File: config.mk
export PLATFORM = ihp-sg13g2
export DESIGN_NAME = seg_dynamic_scan
export DESIGN_NICKNAME = d
export VERILOG_FILES = /design/src/rtl/seg_pkg.sv /design/src/rtl/bin2bcd.sv /design/src/rtl/seg_dynamic_scan.sv
export SDC_FILE = /design/constraint.sdc
export NUM_CORES = 1
export LEC_CHECK = 0
export CAP_MARGIN = 25
export CORE_MARGIN = 20
export CORE_UTILIZATION = 50
export CTS_CLUSTER_DIAMETER = 60
export DETAILED_ROUTE_END_ITERATION = 12
export DONT_BUFFER_PORTS = 1
export PLACE_DENSITY_LB_ADDON = 0.05
export REMOVE_ABC_BUFFERS = 1
export SLEW_MARGIN = 25
export SYNTH_ARGS = -nofsm -noshare
export SYNTH_HDL_FRONTEND = slang
export SYNTH_SLANG_ARGS = --single-unit
File: constraint.sdc
create_clock -name sys_clk -period 1.6 [get_ports sys_clk]
set_input_delay 0.08 -clock sys_clk [delete_from_list [all_inputs] [get_ports sys_clk]]
set_output_delay 0.08 -clock sys_clk [all_outputs]
set_load 0.005 [all_outputs]
File: src/rtl/seg_pkg.sv
// Shared constants, segment codes and helpers for the six-digit scan display.
// Latency: none (package only).
// Backpressure: none.
package seg_pkg;

    localparam int DIG_NUM = 6;
    localparam int BCD_W   = 24;
    localparam int BIN_W   = 20;

    // Largest value that fits in six decimal digits.
    localparam logic [BIN_W-1:0] BIN_CLAMP = 20'd999_999;

    // Active-low segment codes, bit7 = dp, bits6..0 = g..a.
    localparam logic [7:0] SEG_0     = 8'hC0;
    localparam logic [7:0] SEG_1     = 8'hF9;
    localparam logic [7:0] SEG_2     = 8'hA4;
    localparam logic [7:0] SEG_3     = 8'hB0;
    localparam logic [7:0] SEG_4     = 8'h99;
    localparam logic [7:0] SEG_5     = 8'h92;
    localparam logic [7:0] SEG_6     = 8'h82;
    localparam logic [7:0] SEG_7     = 8'hF8;
    localparam logic [7:0] SEG_8     = 8'h80;
    localparam logic [7:0] SEG_9     = 8'h90;
    localparam logic [7:0] SEG_BLANK = 8'hFF;
    localparam logic [7:0] SEG_MINUS = 8'hBF;

    typedef enum logic [1:0] {
        CONV_IDLE  = 2'd0,
        CONV_SHIFT = 2'd1,
        CONV_DONE  = 2'd2
    } conv_state_t;

    // One-hot digit select; indices beyond the last digit give all zeros.
    function automatic logic [DIG_NUM-1:0] sel_onehot(input logic [2:0] idx);
        logic [DIG_NUM-1:0] v;
        for (int i = 0; i < DIG_NUM; i++) begin
            v[i] = (idx == i[2:0]);
        end
        return v;
    endfunction

    function automatic logic [7:0] seg_digit(input logic [3:0] nib);
        logic [7:0] c;
        case (nib)
            4'd0:    c = SEG_0;
            4'd1:    c = SEG_1;
            4'd2:    c = SEG_2;
            4'd3:    c = SEG_3;
            4'd4:    c = SEG_4;
            4'd5:    c = SEG_5;
            4'd6:    c = SEG_6;
            4'd7:    c = SEG_7;
            4'd8:    c = SEG_8;
            4'd9:    c = SEG_9;
            default: c = SEG_BLANK;
        endcase
        return c;
    endfunction

endpackage

File: src/rtl/bin2bcd.sv
// Sequential double-dabble: clamps a 20-bit binary value and converts it to 6 BCD digits.
// Latency: 22 clocks per conversion (IDLE 1, SHIFT 20, DONE 1), free-running back to back.
// Backpressure: none; bcd_out is only meaningful while bcd_valid pulses (the DONE cycle).
// Ports: sys_clk, sys_rst (sync, active-high), bin_in (sampled in IDLE only),
//        bcd_out (accumulator), bcd_valid (1-cycle pulse in DONE).
module bin2bcd
    import seg_pkg::*;
(
    input  logic             sys_clk,
    input  logic             sys_rst,
    input  logic [BIN_W-1:0] bin_in,
    output logic [BCD_W-1:0] bcd_out,
    output logic             bcd_valid
);

    conv_state_t      r_state;
    logic [BIN_W-1:0] r_bin;
    logic [BCD_W-1:0] r_bcd;
    logic [4:0]       r_iter;
    logic             r_valid;
    logic [BCD_W-1:0] w_bcd_adj;

    // Add-3 correction on every nibble that would overflow past 9 after doubling.
    always_comb begin
        w_bcd_adj = r_bcd;
        for (int i = 0; i < DIG_NUM; i++) begin
            if (r_bcd[i*4 +: 4] >= 4'd5) begin
                w_bcd_adj[i*4 +: 4] = r_bcd[i*4 +: 4] + 4'd3;
            end
        end
    end

    always_ff @(posedge sys_clk) begin
        if (sys_rst) begin
            r_state <= CONV_IDLE;
            r_bin   <= '0;
            r_bcd   <= '0;
            r_iter  <= '0;
            r_valid <= 1'b0;
        end else begin
            case (r_state)
                CONV_IDLE: begin
                    r_bin   <= (bin_in > BIN_CLAMP) ? BIN_CLAMP : bin_in;
                    r_bcd   <= '0;
                    r_iter  <= '0;
                    r_valid <= 1'b0;
                    r_state <= CONV_SHIFT;
                end
                CONV_SHIFT: begin
                    // Shift {bcd, bin} left by one after correction.
                    r_bcd  <= {w_bcd_adj[BCD_W-2:0], r_bin[BIN_W-1]};
                    r_bin  <= {r_bin[BIN_W-2:0], 1'b0};
                    r_iter <= r_iter + 5'd1;
                    if (r_iter == 5'd19) begin
                        r_valid <= 1'b1;
                        r_state <= CONV_DONE;
                    end
                end
                CONV_DONE: begin
                    r_valid <= 1'b0;
                    r_state <= CONV_IDLE;
                end
                default: begin
                    r_valid <= 1'b0;
                    r_state <= CONV_IDLE;
                end
            endcase
        end
    end

    assign bcd_out   = r_bcd;
    assign bcd_valid = r_valid;

endmodule

File: src/rtl/seg_dynamic_scan.sv
// Six-digit multiplexed decimal display driver feeding hc595_ctrl sel/seg.
// Latency: 1 clock from digit-index change (or seg_en change) to sel/seg; new data shows within 2 conversions.
// Backpressure: none; free-running scan, seg_en only gates the outputs.
// Ports: sys_clk, sys_rst (sync, active-high), data[19:0] (clamped to 999_999), point[5:0] (dp per digit),
//        sign (minus ahead of msd), seg_en (0 = dark), sel[5:0] (one-hot, active-high), seg[7:0] (active-low).
module seg_dynamic_scan
    import seg_pkg::*;
#(
    parameter int CNT_MAX = 49_999
)
(
    input  logic               sys_clk,
    input  logic               sys_rst,
    input  logic [BIN_W-1:0]   data,
    input  logic [DIG_NUM-1:0] point,
    input  logic               sign,
    input  logic               seg_en,
    output logic [DIG_NUM-1:0] sel,
    output logic [7:0]         seg
);

    localparam int CNT_W = (CNT_MAX > 0) ? $clog2(CNT_MAX + 1) : 1;

    logic [CNT_W-1:0]   r_cnt;
    logic [2:0]         r_idx;
    logic [BCD_W-1:0]   r_disp;
    logic [DIG_NUM-1:0] r_sel;
    logic [7:0]         r_seg;

    logic [BCD_W-1:0]   w_bcd;
    logic               w_bcd_vld;
    logic               w_scan_flag;
    logic [2:0]         w_eff_msd;
    logic [3:0]         w_nib;
    logic               w_dp;
    logic [7:0]         w_pat;

    bin2bcd u_bin2bcd (
        .sys_clk   (sys_clk),
        .sys_rst   (sys_rst),
        .bin_in    (data),
        .bcd_out   (w_bcd),
        .bcd_valid (w_bcd_vld)
    );

    assign w_scan_flag = (r_cnt == CNT_W'(CNT_MAX));

    // Effective most-significant digit: highest nonzero nibble, pushed up by
    // any lit decimal point so that digits below a dp show '0' instead of blank.
    always_comb begin
        w_eff_msd = 3'd0;
        for (int i = 1; i < DIG_NUM; i++) begin
            if (r_disp[i*4 +: 4] != 4'd0) begin
                w_eff_msd = 3'(i);
            end
        end
        for (int i = 0; i < DIG_NUM; i++) begin
            if (point[i] && (3'(i) > w_eff_msd)) begin
                w_eff_msd = 3'(i);
            end
        end
    end

    // Pattern for the digit currently selected. With msd = 5 the minus slot
    // would be digit 6, which never matches, so sign drops out naturally.
    always_comb begin
        w_nib = 4'd0;
        w_dp  = 1'b0;
        for (int i = 0; i < DIG_NUM; i++) begin
            if (r_idx == 3'(i)) begin
                w_nib = r_disp[i*4 +: 4];
                w_dp  = point[i];
            end
        end
        if (r_idx <= w_eff_msd) begin
            w_pat = seg_digit(w_nib);
        end else if (sign && (r_idx == w_eff_msd + 3'd1)) begin
            w_pat = SEG_MINUS;
        end else begin
            w_pat = SEG_BLANK;
        end
        if (w_dp) begin
            w_pat = w_pat & 8'h7F;
        end
    end

    always_ff @(posedge sys_clk) begin
        if (sys_rst) begin
            r_cnt  <= '0;
            r_idx  <= 3'd0;
            r_disp <= '0;
            r_sel  <= '0;
            r_seg  <= SEG_BLANK;
        end else begin
            r_cnt <= w_scan_flag ? '0 : r_cnt + 1'b1;
            if (w_scan_flag) begin
                r_idx <= (r_idx == 3'(DIG_NUM - 1)) ? 3'd0 : r_idx + 3'd1;
            end
            // Whole 24-bit result lands at once, so no half-converted value is shown.
            if (w_bcd_vld) begin
                r_disp <= w_bcd;
            end
            r_sel <= seg_en ? sel_onehot(r_idx) : '0;
            r_seg <= seg_en ? w_pat : SEG_BLANK;
        end
    end

    assign sel = r_sel;
    assign seg = r_seg;

endmodule
Yosys cells after proc, flatten, opt, wreduce, memory -nomap -nowiden. Memories as Yosys holds them, arrays and structs flattened. Cells that the tools add are included.

Bits in registers: 109. ROM bits: 112. Input bits: 30. Memories kept: 1.

Add/sub/neg operators: 10. $lt $le $gt $ge: 13. Eq/ne operators: 10. Multiplexer cells: 38. Bitwise gates (word level): 2. Reduce and logical (&&, ||, !) cells: 17.

Memory list: (name not given) (words 16, width 7, rd ports 1, clocked after memory_dff 0, wr ports 0, line seg_pkg.sv:44) `case (nib)`.

Operators with widths (number): 24-bit case mux with 2 select lines (1); 4-bit 2-to-1 mux (11); 20-bit case mux with 2 select lines (1); 3-bit 2-to-1 mux (10); 4-bit by 3-bit greater-or-equal comparator with 1-bit output (second input constant) (6); 4-bit by 2-bit adder with 4-bit output (second input constant) (5); 20-bit > comparator (second input constant) (1); 20-bit 2-to-1 mux (1); 4-bit nonzero test (5); 16-bit by 1-bit adder with 16-bit output (second input constant) (1); 16-bit == test (second input constant) (1); 8-bit 2-to-1 mux (2); 5-bit case mux with 2 select lines (1); 1-bit 2-to-1 mux (7); 7-bit 2-to-1 mux (1); 3-bit by 1-bit adder with 3-bit output (second input constant) (2); 3-bit by 2-bit == test with 1-bit output (second input constant) (2); 3-bit == test (second input constant) (2); 2-bit by 3-bit > comparator with 1-bit output (first input constant) (2); 3-bit > comparator (first input constant) (2); 1-bit logical AND (6); 2-bit OR reduction (3); 5-bit by 1-bit adder with 5-bit output (second input constant) (1); 5-bit == test (second input constant) (1); other kinds (13) (15).

Logic depth before layout (Yosys ltp). Gate-level depths: netlist (run 1).

Word-level depth: 27. Mapped depth: 8. Gate-level depth less buffers: 6.

By module. Synthesis (run 1) repeated with hierarchy kept, for this count alone.

Cells, all modules: 658. Area total of the unflattened synthesis: 10626.1 um^2.

Modules (own cells, without submodules): seg_dynamic_scan (instances 1, cells an instance 327, area each 5404.8 um^2, seq. area each 2792.4 um^2); bin2bcd (instances 1, cells an instance 331, area each 5221.3 um^2, seq. area each 2547.4 um^2).

Least setup slack after synthesis (run 1). No wires, ideal clock.

Kind: register to register. Start: register r_cnt[0]. End: register r_cnt[15]. Data arrival time: 1.114 ns. Slack: 0.366 ns. Stages on the path, launching flop included: 9. Path through: dfrbpq_1 -> and4_1 -> buf_8 -> nand4_1 -> buf_4 -> nor3_2 -> nand4_1 -> xor2_1 -> nor2_2.

Word-level cells in the longest chain between the ends: 2. Elaborated cells between the ends (all ways): 3.

RTL lines: start, declared (line seg_dynamic_scan.sv:24) `logic [CNT_W-1:0] r_cnt;`; start signal, assigned (line seg_dynamic_scan.sv:95) `r_cnt <= w_scan_flag ? '0 : r_cnt + 1'b1;`; branches (longest 2 deep; another with 16-bit by 1-bit adder with 16-bit output).

Several ways; the timed one is not identified. A chain may end at the register's enable or synchronous reset.

Final worst setup path (run 1).
Start: register u_bin2bcd.r_state[0]. End: register u_bin2bcd.r_bin[16].

Word-level cells in the longest chain between the ends: 2. Elaborated cells between the ends (all ways): 4.

RTL lines: start, declared (line bin2bcd.sv:16) `conv_state_t r_state;`; start signal, assigned (line bin2bcd.sv:35) `r_state <= CONV_IDLE;`; start signal, assigned (line bin2bcd.sv:47) `r_state <= CONV_SHIFT;`; start signal, assigned (line bin2bcd.sv:56) `r_state <= CONV_DONE;`; 2-bit by 1-bit == test with 1-bit output / 2-bit logical NOT (equally long branches) (line bin2bcd.sv:41) `case (r_state)`; 20-bit case mux with 2 select lines / 2-bit nonzero test (equally long branches); end signal, assigned (line bin2bcd.sv:43) `r_bin <= (bin_in > BIN_CLAMP) ? BIN_CLAMP : bin_in;`; end signal, assigned (line bin2bcd.sv:52) `r_bin <= {r_bin[BIN_W-2:0], 1'b0};`; end, declared (line bin2bcd.sv:17) `logic [BIN_W-1:0] r_bin;`.

Several ways; a longest one is shown, not always the timed one.

==> results of run 1 <==
## power groups by stage
stage | registers (W) | logic, W | clock network (W)
final | 0.00375 | 0.000186 | 0.00227
after global routing | 0.00375 | 0.000210 | 0.00243
after CTS | 0.00375 | 0.000178 | 0.00231
after detailed placement | 0.00378 | 0.000123 | 0
after global placement | 0.00378 | 0.000121 | 0
after floorplan | 0.00378 | 0.0000978 | 0
## logic make-up (layout without fill, tap and decap cells)
family	after synthesis	after routing	share of synthesized area [%]
AND/OR/NAND/NOR	258	258	21.2
AO/OA/AOI/OAI	166	166	15.6
flip-flops	109	109	51.0
buffers and inverters	88	129	6.07
XOR/XNOR	22	22	3.05
multiplexers	16	16	2.97
other	1	109	0.0694
## timing repair
| action | in CTS | in global routing |
|---|---|---|
| gates resized for setup | 0 | 1 |
| hold buffers | 43 | 0 |
| setup buffers | 0 | 0 |
| setup endpoints to repair | 0 | 3 |
| hold endpoints to repair | 76 | 0 |
## worst max-delay path, cell delays in order (launching register included)
cell	delay, ns
dfrbpq_1	0.28
buf_1	0.19
buf_2	0.18
mux2_1	0.18
nand2_1	0.05
a21oi_1	0.07
dlygate4sd3_1	0.38
## flip-flops by register name (all words and copies together) (netlist names)
signal / flops
sel: 6
u_bin2bcd.r_state: 2
u_bin2bcd.r_iter: 5
seg: 8
r_idx: 3
u_bin2bcd.bcd_valid: 1
u_bin2bcd.r_bin: 20
r_cnt: 16
r_disp: 24
u_bin2bcd.bcd_out: 24
## path summary, 6_finish.rpt
path         depth (start not counted)                               from                               end  slack, ns
max                                  6  u_bin2bcd.r_state[0]$_SDFFE_PP0P_  u_bin2bcd.r_bin[16]$_SDFFE_PP0P_       0.13
min                                  2                            sys_rst                 seg[7]$_SDFF_PP1_      -0.02
min reg2reg                          2    u_bin2bcd.r_bin[3]$_SDFFE_PP0P_   u_bin2bcd.r_bin[3]$_SDFFE_PP0P_       0.30
max reg2reg                          6  u_bin2bcd.r_state[0]$_SDFFE_PP0P_  u_bin2bcd.r_bin[16]$_SDFFE_PP0P_       0.13
## cell usage in the layout (no fill, tap or decap), drive strengths merged, types with 18 or more instances in the layout
| cell type | synthesis | layout |
|---|---|---|
| a21oi | 40 | 40 |
| a22oi | 46 | 46 |
| buf | 59 | 54 |
| dfrbpq | 109 | 109 |
| dlygate4sd3 | 0 | 43 |
| inv | 29 | 32 |
| nand2 | 91 | 91 |
| nor2 | 74 | 74 |
| nor3 | 18 | 18 |
| o21ai | 71 | 71 |
| tiehi | 1 | 109 |
## final cells by class
cell class	instances	area, µm²
Clock buffer	17	749
Clock inverter	3	16.3
Fill cell	1033	7700
Inverter	29	158
Multi-Input combinational cell	462	4480
Sequential cell	109	5340
Tie cell	109	791
Timing Repair Buffer	80	973
## stage by stage
step,worst slack [ns],utilization [%]
4_1_cts,0.00656,61.7
2_1_floorplan,-0.0828,-
6_report,0.135,61.9
3_5_place_dp,0.165,54.4
5_1_grt,0.0215,61.9
3_3_place_gp,0.224,54.4
## routing by layer
metal | vias to the layer above | global-route usage, % | routed length, µm
Metal5 | - | 0 | 0
Metal4 | 0 | 0.239 | 729
Metal3 | 127 | 11.2 | 7750
Metal2 | 2067 | 19.1 | 9710
Metal1 | 2539 | - | -
==> results.json, run 1 <==
{
  "pwr-share-seq_pct": 60.4,
  "min_period_ns": 1.47,
  "arrival_ns": 1.64,
  "start_util_pct": 51.8,
  "worstPathMaxFanout": 8,
  "synth_top_area_share_pct": 51.0,
  "cts_tree": "built",
  "grtUsageTotal_pct": 7.41,
  "fin_crit_sh_pct": 91.6,
  "fin_area_um2": 12500,
  "outcome": "finished, violations left",
  "drv_cap": 0,
  "die_y_um": 185,
  "ys_top_cells_by_area": "dfrbpq_1, nand2_1, o21ai_1",
  "syn_area_per_cell_um2": 15.9,
  "finClkSkew_ns": 0.0178,
  "final_nets": 838,
  "gp_congestion": 0.508,
  "wl_mm": 18.2,
  "io_buffers": 0,
  "dp.cells": 740,
  "max_freq_ghz": 0.682,
  "ant_nets": 0,
  "grt_pass1_vias": 4831,
  "yosysTopAreaCell": "dfrbpq_1",
  "p_leak_nw": 551,
  "power.combinational.fraction_pct": 3.0,
  "worst_slew_pin_slew_ns": 0.375,
  "power_density_nw_per_um2": 496,
  "hpwl_mm": 12.8,
  "tns_ns": 0,
  "cp-start-kind": "flop",
  "cp-end-kind": "flop",
  "post-route-drc-count": 0,
  "clkLatencyLatePin_ns": 0.30,
  "antenna-diode-count": 0,
  "synth_ff_type": "dfrbpq_1",
  "synthTopCellsByCount": "dfrbpq_1, nand2_1, o21ai_1",
  "yosysMostFrequentCell": "dfrbpq_1",
  "cts_buffers": 17,
  "ir_worst_vdd_uv": 7810,
  "switching_share_pct": 14.3,
  "via_count": 4733,
  "switching_power_w": 0.000889,
  "clock-root-buffer": "buf_8",
  "clkSinkCount": 109,
  "num_io_pins": 44,
  "finalSetupViolCount": 0,
  "antenna_found_initial": 0,
  "die_area_um2": 34100,
  "maxSlewViolCount": 0,
  "clkTransAtPathRegs_ns": 0.03,
  "drtIter0Drc": 255,
  "netlist_area_um2": 10500,
  "synth_warnings": 1,
  "grt-ovfl-total": 0,
  "drv_fanout": 1,
  "drive_gt1_share_pct": 3.58,
  "row_count": 37,
  "relSlewSlack_pct": 85.0,
  "cell_internal_pwr_w": 0.00531,
  "violations": "negative hold slack, max-fanout violations",
  "post_dp_cell_area_um2": 11000,
  "min_path_type": "input pin to flop",
  "synthDistinctLibCells": 37,
  "critPathRequiredTime_ns": 1.77,
  "path_class": "flop to flop",
  "area_growth_pct": 19.5,
  "synth_cells": 660,
  "htree_levels": 4,
  "rsz0062_at_grt": "no",
  "layout.cells.non_filler": 809,
  "clockBufferDepth": 2,
  "wl_per_cell_um": 22.5,
  "seq_area_frac_synth_pct": 51.0,
  "core_area_um2": 20200,
  "viasPerCell": 5.85,
  "finalHoldViolations": 5,
  "grt_max_degree": 41,
  "clkPwrFrac_pct": 36.6,
  "ys_seq_elements": 109,
  "grt_pass1_wl_mm": 29.7,
  "dr.pass1.iters": 4,
  "total_power_w": 0.00620,
  "die_w_um": 185,
  "holdWs_ns": -0.0173,
  "tap_cells": 0
}
Power figures use the tool's default switching activity.
==> inputs of run 2 (changes only) <==
--- a/config.mk
+++ b/config.mk
@@ -8,6 +8,7 @@
 export CAP_MARGIN = 25
 export CORE_MARGIN = 20
 export CORE_UTILIZATION = 50
+export CTS_BUF_LIST = sg13g2_buf_4 sg13g2_buf_8
 export CTS_CLUSTER_DIAMETER = 60
 export DETAILED_ROUTE_END_ITERATION = 12
 export DONT_BUFFER_PORTS = 1
==> run 2 against run 1 <==
Effect of this change:
- the flow finishes with violations (max-fanout violations)
- maximum frequency fell by 0.16%
- hold slack better by 0.054 ns
- worst setup slack lost 0.0024 ns
- count of clock-buffer cells in the layout stayed put
- highest routed layer unchanged
==> results.json, run 2 (synthesized netlist as in run 1, its figures left out) <==
{
  "post_cts.repair.setup_buffers": 0,
  "ff2ff_setup_slack_ns": 0.13,
  "dr.pass1.iters": 4,
  "worstPathCellList": "buf_1, nor2b_2, a221oi_1, or2_1, a21oi_1, nor3_1, a22oi_1",
  "antenna-diode-count": 0,
  "antenna_found_initial": 0,
  "worstPathMaxFanout": 7,
  "power_density_nw_per_um2": 455,
  "gp_congestion": 0.508,
  "finalHoldViolations": 0,
  "fin_ws_ns": 0.132,
  "post-place-ws_ns": 0.165,
  "die_y_um": 185,
  "grt-ovfl-total": 0,
  "arrival_ns": 1.56,
  "outcome": "finished, violations left",
  "clkSinkCount": 109,
  "maxSlewViolCount": 0,
  "finClkSkew_ns": 0.00729,
  "clockBufferDepth": 2,
  "post-route-util_pct": 58.1,
  "grt_pass1_wl_mm": 28.7,
  "fin_crit_sh_pct": 91.7,
  "cp-end-kind": "flop",
  "path_class": "flop to flop",
  "cp-start-kind": "flop",
  "drv_fanout": 1,
  "cp_slowest_cell": "a221oi_1",
  "post-route-drc-count": 0,
  "wl_mm": 17.8,
  "io_buffers": 0,
  "relSlewSlack_pct": 84.8,
  "start_util_pct": 51.8,
  "worst_slew_pin_slew_ns": 0.380,
  "viasPerCell": 6.01,
  "grt_pass1_vias": 4671,
  "min_path_type": "input pin to flop",
  "ir_worst_vdd_uv": 4690,
  "hpwl_mm": 12.8,
  "finalSetupViolCount": 0,
  "grt_max_degree": 61,
  "postCtsResizedCells": 0,
  "via_count": 4717,
  "row_count": 37,
  "critPathRequiredTime_ns": 1.70,
  "drv_cap": 0,
  "num_io_pins": 44,
  "htree_levels": 4,
  "wl_per_cell_um": 22.7,
  "crit_path_max_incr_delay_ns": 0.27,
  "die_w_um": 185,
  "clkTransAtPathRegs_ns": 0.03,
  "tap_cells": 0,
  "final_nets": 814,
  "max_freq_ghz": 0.681,
  "grtUsageTotal_pct": 7.14,
  "p_leak_nw": 573,
  "cts_buffers": 17,
  "clkLatencyLatePin_ns": 0.23,
  "drive_gt1_share_pct": 3.57,
  "core_area_um2": 20200,
  "violations": "max-fanout violations",
  "ant_nets": 0,
  "rsz0062_at_grt": "no",
  "min_period_ns": 1.47,
  "area_growth_pct": 12.1,
  "cts_tree": "built",
  "drtIter0Drc": 259,
  "clock-root-buffer": "buf_8",
  "die_area_um2": 34100,
  "layout_common_cells": "dfrbpq_1, tiehi, nand2_1"
}
## run 2: cell types whose count changed in the layout (fill, tap and decap cells not counted), sizes merged
cell and delta:
buf +4, dlygate4sd3 -28
## run 2: metrics by stage
step           instances  area [µm²]  total power (W)  hold slack (ns)  TNS (ns)
3_5_place_dp         740       11000          0.00390            0.182         0
2_1_floorplan        709       10800          0.00387            0.133     -1.06
5_1_grt              785       11700          0.00550           0.0132         0
6_report             785       11700          0.00534           0.0365         0
3_3_place_gp         740       11000          0.00390            0.186         0
4_1_cts              775       11700          0.00537           0.0155         0
## run 2: path summary, 6_finish.rpt
path                              startpoint                               to  cells past startpoint
max reg2reg            r_idx[2]$_SDFFE_PP0P_                seg[6]$_SDFF_PP1_                      7
min reg2reg  u_bin2bcd.r_bin[3]$_SDFFE_PP0P_  u_bin2bcd.r_bin[3]$_SDFFE_PP0P_                      2
min                                     sign                seg[6]$_SDFF_PP1_                      2
max                    r_idx[2]$_SDFFE_PP0P_                seg[6]$_SDFF_PP1_                      7
## run 2: per-layer routing
layer | GRT usage (%) | vias to the layer above | routed length [µm]
Metal1 | - | 2493 | -
Metal2 | 18.3 | 2093 | 9240
Metal3 | 11.0 | 131 | 7830
Metal4 | 0.0664 | 0 | 725
Metal5 | 0 | - | 0
## run 2: what timing repair did
action | in CTS | in global routing
endpoints found under the setup margin | 0 | 0
hold endpoints to repair | 73 | 0
hold buffers | 15 | 0
## run 2: area by class of cell
cell class / instances / area, µm²
multi-input cells: 462 / 4480
inverters: 29 / 158
tie cells: 109 / 791
clock buffers: 17 / 401
flip-flops and latches: 109 / 5340
repair buffers: 56 / 543
clock inverters: 3 / 16.3
fillers: 1108 / 8480
## run 2: worst max-delay path: cells and delay by family, from the launching register on
kind                   cells  cell delay [ns]
AO/OA/AOI/OAI              3             0.44
buffers and inverters      1             0.22
AND/OR/NAND/NOR            3             0.41
flip-flops                 1             0.26
## run 2: report_power, final
part           internal (W)  switching, W
registers           0.00372     0.0000214
clock network      0.000781      0.000640
logic             0.0000661      0.000106
